### src/rtl/writeback_regfile_if.sv
// Writeback bus between execute (master) and the writeback/register-file stage (slave).
// Carries the retiring result, both destinations, the next RIP and the architectural state view.
interface writeback_regfile_if;
    logic                 wbValidIn;
    logic [0:3]           destRegIn;
    logic                 destRegValidIn;
    logic [63:0]          destRegValueIn;
    logic [0:3]           destRegisterSpecialIn;
    logic                 destRegisterSpecialValidIn;
    logic [63:0]          destRegisterSpecialValueIn;
    logic [0:63]          nextRipIn;
    logic [15:0][63:0]    registerFileOut;
    logic [0:63]          ripOut;
    logic                 wbStallOut;
    logic                 wbDoneOut;
    logic [63:0]          retiredCountOut;

    modport master (
        output wbValidIn, destRegIn, destRegValidIn, destRegValueIn,
        output destRegisterSpecialIn, destRegisterSpecialValidIn, destRegisterSpecialValueIn,
        output nextRipIn,
        input  registerFileOut, ripOut, wbStallOut, wbDoneOut, retiredCountOut
    );

    modport slave (
        input  wbValidIn, destRegIn, destRegValidIn, destRegValueIn,
        input  destRegisterSpecialIn, destRegisterSpecialValidIn, destRegisterSpecialValueIn,
        input  nextRipIn,
        output registerFileOut, ripOut, wbStallOut, wbDoneOut, retiredCountOut
    );
endinterface

### src/rtl/writeback_regfile.sv
// Writeback stage: owns the 16 x 64-bit register file and RIP, retires one instruction per
// cycle, and serialises two-destination instructions (e.g. RDX:RAX) over the single write
// port with a one-cycle stall.
// Optional feature: define WB_FORWARD_EN to make registerFileOut write-through.
module writeback_regfile #(
    parameter logic [63:0] RESET_RIP = 64'h0
) (
    input  logic                 clk,
    input  logic                 reset,
    writeback_regfile_if.slave   wb_io
);

    typedef enum logic {
        StIdle,
        StWriteSpecial
    } state_e;

    state_e             state_q;
    logic [15:0][63:0]  rf_q;
    logic [0:63]        rip_q;
    logic [3:0]         spec_code_q;
    logic [63:0]        spec_val_q;
    logic               done_q;
    logic [63:0]        count_q;
    logic [15:0][63:0]  rf_view;

    // Retire FSM: primary write + RIP in IDLE, deferred second write in WRITE_SPECIAL.
    always_ff @(posedge clk or posedge reset) begin
        if (reset) begin
            state_q     <= StIdle;
            rf_q        <= '0;
            rip_q       <= RESET_RIP;
            spec_code_q <= '0;
            spec_val_q  <= '0;
            done_q      <= 1'b0;
            count_q     <= '0;
        end else begin
            done_q <= 1'b0;
            unique case (state_q)
                StIdle: begin
                    if (wb_io.wbValidIn) begin
                        if (wb_io.destRegValidIn) begin
                            rf_q[wb_io.destRegIn] <= wb_io.destRegValueIn;
                        end
                        rip_q <= wb_io.nextRipIn;
                        if (wb_io.destRegisterSpecialValidIn) begin
                            // Retirement completes only once the second write has landed.
                            spec_code_q <= wb_io.destRegisterSpecialIn;
                            spec_val_q  <= wb_io.destRegisterSpecialValueIn;
                            state_q     <= StWriteSpecial;
                        end else begin
                            done_q  <= 1'b1;
                            count_q <= count_q + 64'd1;
                        end
                    end
                end
                StWriteSpecial: begin
                    // Lands after the primary write, so it wins on a shared code.
                    rf_q[spec_code_q] <= spec_val_q;
                    done_q            <= 1'b1;
                    count_q           <= count_q + 64'd1;
                    state_q           <= StIdle;
                end
                default: state_q <= StIdle;
            endcase
        end
    end

    // Architectural register view, optionally bypassing the write in flight.
    always_comb begin
        rf_view = rf_q;
`ifdef WB_FORWARD_EN
        if (state_q == StIdle && wb_io.wbValidIn && wb_io.destRegValidIn) begin
            rf_view[wb_io.destRegIn] = wb_io.destRegValueIn;
        end else if (state_q == StWriteSpecial) begin
            rf_view[spec_code_q] = spec_val_q;
        end
`endif
    end

    assign wb_io.registerFileOut = rf_view;
    assign wb_io.ripOut          = rip_q;
    assign wb_io.wbStallOut      = (state_q == StWriteSpecial);
    assign wb_io.wbDoneOut       = done_q;
    assign wb_io.retiredCountOut = count_q;

endmodule

### src/flat_wrapper.sv
// flat-port wrapper written by rule: the top's interface ports become plain ports
module writeback_regfile_flat 
#(
    parameter logic [63:0] RESET_RIP = 64'h0
)
  (clk, reset, wb_io_wbValidIn, wb_io_destRegIn, wb_io_destRegValidIn, wb_io_destRegValueIn, wb_io_destRegisterSpecialIn, wb_io_destRegisterSpecialValidIn, wb_io_destRegisterSpecialValueIn, wb_io_nextRipIn, wb_io_registerFileOut, wb_io_ripOut, wb_io_wbStallOut, wb_io_wbDoneOut, wb_io_retiredCountOut);
  writeback_regfile_if wb_io_i ();
  input  logic clk;
  input  logic reset;
  input wire logic [$bits(wb_io_i.wbValidIn)-1:0] wb_io_wbValidIn;
  input wire logic [$bits(wb_io_i.destRegIn)-1:0] wb_io_destRegIn;
  input wire logic [$bits(wb_io_i.destRegValidIn)-1:0] wb_io_destRegValidIn;
  input wire logic [$bits(wb_io_i.destRegValueIn)-1:0] wb_io_destRegValueIn;
  input wire logic [$bits(wb_io_i.destRegisterSpecialIn)-1:0] wb_io_destRegisterSpecialIn;
  input wire logic [$bits(wb_io_i.destRegisterSpecialValidIn)-1:0] wb_io_destRegisterSpecialValidIn;
  input wire logic [$bits(wb_io_i.destRegisterSpecialValueIn)-1:0] wb_io_destRegisterSpecialValueIn;
  input wire logic [$bits(wb_io_i.nextRipIn)-1:0] wb_io_nextRipIn;
  output wire logic [$bits(wb_io_i.registerFileOut)-1:0] wb_io_registerFileOut;
  output wire logic [$bits(wb_io_i.ripOut)-1:0] wb_io_ripOut;
  output wire logic [$bits(wb_io_i.wbStallOut)-1:0] wb_io_wbStallOut;
  output wire logic [$bits(wb_io_i.wbDoneOut)-1:0] wb_io_wbDoneOut;
  output wire logic [$bits(wb_io_i.retiredCountOut)-1:0] wb_io_retiredCountOut;
  assign wb_io_i.wbValidIn = wb_io_wbValidIn;
  assign wb_io_i.destRegIn = wb_io_destRegIn;
  assign wb_io_i.destRegValidIn = wb_io_destRegValidIn;
  assign wb_io_i.destRegValueIn = wb_io_destRegValueIn;
  assign wb_io_i.destRegisterSpecialIn = wb_io_destRegisterSpecialIn;
  assign wb_io_i.destRegisterSpecialValidIn = wb_io_destRegisterSpecialValidIn;
  assign wb_io_i.destRegisterSpecialValueIn = wb_io_destRegisterSpecialValueIn;
  assign wb_io_i.nextRipIn = wb_io_nextRipIn;
  assign wb_io_registerFileOut = wb_io_i.registerFileOut;
  assign wb_io_ripOut = wb_io_i.ripOut;
  assign wb_io_wbStallOut = wb_io_i.wbStallOut;
  assign wb_io_wbDoneOut = wb_io_i.wbDoneOut;
  assign wb_io_retiredCountOut = wb_io_i.retiredCountOut;
  writeback_regfile #(.RESET_RIP(RESET_RIP)) u_core (.clk(clk), .reset(reset), .wb_io(wb_io_i));
endmodule
### config.mk
export PLATFORM = asap7
export DESIGN_NAME = writeback_regfile_flat
export DESIGN_NICKNAME = d
export VERILOG_FILES = /design/src/rtl/writeback_regfile_if.sv /design/src/rtl/writeback_regfile.sv /design/src/flat_wrapper.sv
export SDC_FILE = /design/constraint.sdc
export NUM_CORES = 2
export LEC_CHECK = 0
export ABC_CLOCK_PERIOD_IN_PS = 3790
export BUFFER_PORTS_ARGS = -buffer_cell BUFx2_ASAP7_75t_R
export CAP_MARGIN = 20
export CELL_PAD_IN_SITES_DETAIL_PLACEMENT = 1
export CELL_PAD_IN_SITES_GLOBAL_PLACEMENT = 1
export CORE_ASPECT_RATIO = 1.25
export CORE_MARGIN = 1.5
export CORE_UTILIZATION = 25
export CORNER = TC
export CTS_CLUSTER_DIAMETER = 5
export DETAILED_ROUTE_END_ITERATION = 10
export GPL_ROUTABILITY_DRIVEN = 0
export PLACE_DENSITY_LB_ADDON = 0.1
export SLEW_MARGIN = 10
export SYNTH_ARGS = -nofsm -noshare
export SYNTH_HDL_FRONTEND = slang
export SYNTH_SLANG_ARGS = --single-unit
### constraint.sdc
# times in ps, capacitances in fF
create_clock -name clk -period 3790 [get_ports clk]
set_input_delay 189.5 -clock clk [delete_from_list [all_inputs] [get_ports clk]]
set_output_delay 189.5 -clock clk [all_outputs]
set_load 1 [all_outputs]
==> summary.txt <==
# setup viols final: 0
overall routing resource usage: 12.83%
vias in the first global route: 64540
Simple-Gate Fraction of Synth Area: 2.009%
clock skew: 16.62 ps
DR WL M3: 19700 um
cell taking the most area after synthesis: DFFASRHQNx1
worst vdd ir: 0.6906 mV
M2 WL: 17750 um
# resized after CTS: 0
area share of fa/ha/maj cells after synthesis: 0%
drt total wl: 44820 um
WL per Instance: 5.017 um
Initial Util: 25.16%
crit share post-route: 19.51%
Final HPWL DP: 30910 um
Horiz. Die Dim: 56.87 um
H-tree level count: 4
Max Cap Violations: 0
CTS Buf Count: 236
RSZ-0062 raised after global routing: false
die area: 4001 um2
Slew Limit Headroom: -11.35%
Fin Setup TNS: 0 ps
CTS tree: built
First-pass DRT Iterations: 4
Cell Pwr Density: 1799 nW/um2
Worst-Margin Slew: 356.3 ps
post-synthesis xor/xnor area fraction: 0.9436%
grt ovf: 0
DRC viols: 0
Yosys top cell area share: 51.07%
WL M4: 5847 um
hold slack: 57.06 ps
post-CTS setup buffer count: 0
main flop type after synthesis: DFFASRHQNx1
Hold Crit Start: u_core.wb_io.registerFileOut[132]
Async SR Flop Fraction: 100.0%
hold_buf cts: 0
M2 Resource Use GR: 30.12%
Die Y: 70.34 um
WP data arrival: 849 ps
largest family of logic cells by synthesized area: compound AO/OA/AOI/OAI gates
first-pass GRT wire length: 58200 um
DR vias/cell: 8.639
via count: 77170
Worst Setup End Kind: flop
CP Data Required Time: 3899 ps
GR Util M4: 6.984%
flops & latches, synth: 1222
largest net degree at the start of global routing: 111
r2r startpoint: u_core.wb_io.wbStallOut
Post-Syn Instances: 5687
Crit Path Category: flop to flop
synth top area cells: DFFASRHQNx1 51%, AOI22x1 12%, OAI22x1 12%, INVx1 6.0%, AO22x1 5.6%
CP Launch Type: flop
Skew-Pair Late Insertion Delay: 133 ps
Critical Path Start: u_core.wb_io.wbStallOut
Cell Area, Synth: 907.0 um2
clk sinks: 1222
root buffer cell: BUFx16f
status: finished with violations
Power, Total: 0.002125 W
num ports: 1359
Final ANT Viol Nets: 0
compound-cell area share of the yosys netlist: 34.38%
nets@finish: 8195
core area: 3605 um2
worst-path fanout max: 72
Unique masters post-synth: 28
most frequent cells in the layout: 1391 x BUFx2, 1226 x INVx1, 1222 x DFFASRHQNx1, 1222 x TIEHIx1
failing checks: max-slew violations
CTS clk-pin slew, worst paths: 11 ps
GRT busiest layer: M2
Fin. Hold Viols: 0
Post-Synthesis Mean Instance Area: 0.1595 um2
worst hold path type: flop to flop
total leakage power: 876.6 nW
port buffer count: 1358
commonest non-fill, non-tap cell in the layout: BUFx2
Filler cells: 19040
initial DRC count: 1531
Yosys Warn Count: 1
M3 usage: 23.66%
Final Critical Period: 739.4 ps
post-synthesis sequential area ratio: 51.07%
deepest clock path buffer count: 4
share of cells above drive strength 1: 27.84%
row count: 248
# diodes: 0
Area Overhead vs Synth: 30.23%
Final Max Tran Viols: 25
Fmax: 1.352 GHz
kinds of logic (layout without fill, tap and decap cells):
| family | count (synthesis) | count (layout) |
|---|---|---|
| AO/OA/AOI/OAI | 2277 | 2277 |
| XOR/XNOR | 53 | 53 |
| flip-flops | 1222 | 1222 |
| buffers and inverters | 1934 | 3212 |
| AND/OR/NAND/NOR | 200 | 200 |
| other | 1 | 1222 |
flip-flops by register name (all words and copies together), names as in the netlist:
signal,count
u_core.spec_val_q,64
u_core.wb_io.wbDoneOut,1
u_core.wb_io.retiredCountOut,64
u_core.wb_io.wbStallOut,1
u_core.spec_code_q,4
u_core.wb_io.ripOut,64
u_core.wb_io.registerFileOut,1024
path summary, 6_finish.rpt:
kind,end,slack (ps),cells past startpoint
max,u_core.wb_io.registerFileOut[677],3051,7
min,u_core.wb_io.registerFileOut[132],57,1
max reg2reg,u_core.wb_io.registerFileOut[677],3051,7
min reg2reg,u_core.wb_io.registerFileOut[132],57,1
max in group asynchronous,u_core.wb_io.registerFileOut[618],3228,7
min in group asynchronous,u_core.wb_io.registerFileOut[450],87,2
stage by stage:
step | util (%) | area [um2] | setup WS (ps) | cells
after floorplan | - | 960.4 | 162.7 | 6908
final | 32.77 | 1181 | 3051 | 8932
after CTS | 32.68 | 1178 | 3092 | 8925
after global placement | 29.09 | 1049 | 3031 | 8491
after detailed placement | 29.09 | 1049 | 3024 | 8491
after global routing | 32.77 | 1181 | 3034 | 8932
layout make-up:
cell class | instances | area, um2 | share of cell area [%]
Tap cell | 746 | 21.75 | 1.842
Inverter | 1240 | 54.65 | 4.626
Timing Repair Buffer | 1538 | 119.8 | 10.14
Tie cell | 1222 | 53.45 | 4.525
Clock inverter | 70 | 6.794 | 0.5752
Clock buffer | 364 | 122.9 | 10.40
Sequential cell | 1222 | 463.2 | 39.22
Multi-Input combinational cell | 2530 | 338.7 | 28.67
routing by layer:
metal,part of all wire (%),up-vias
M2,40,47030
M5,3.3,8
M4,13,1034
M3,44,5812
M6,0.067,0
M1,-,23290
M7,0,-
Yosys cell counts (8+ instances only):
master / instances
AND2x2: 18
OR2x2: 77
OR4x1: 23
BUFx2: 682
OAI21x1: 14
AOI22x1: 768
INVx1: 1239
OR3x1: 39
OA21x2: 145
AO21x1: 69
AO22x1: 384
NOR2x1: 8
DFFASRHQNx1: 1222
OAI22x1: 768
AO32x1: 128
XNOR2x2: 49
AND3x1: 11
BUFx3: 11
where the power goes:
part           leakage, nW  switching (W)  total [W]  internal, W
clock                  204       0.000235   0.000958     0.000723
sequential             217      0.0000973   0.000641     0.000544
combinational          456       0.000307   0.000525     0.000217
total                  877       0.000639    0.00212      0.00148
critical path, stage by stage (launching register included):
cell         delay, ps
DFFASRHQNx1         95
INVx2               37
AOI21x1             78
BUFx6f              73
BUFx3               97
BUFx6f              95
BUFx3              100
OAI22x1             26
No activity file was read; power rests on OpenSTA's default activity.
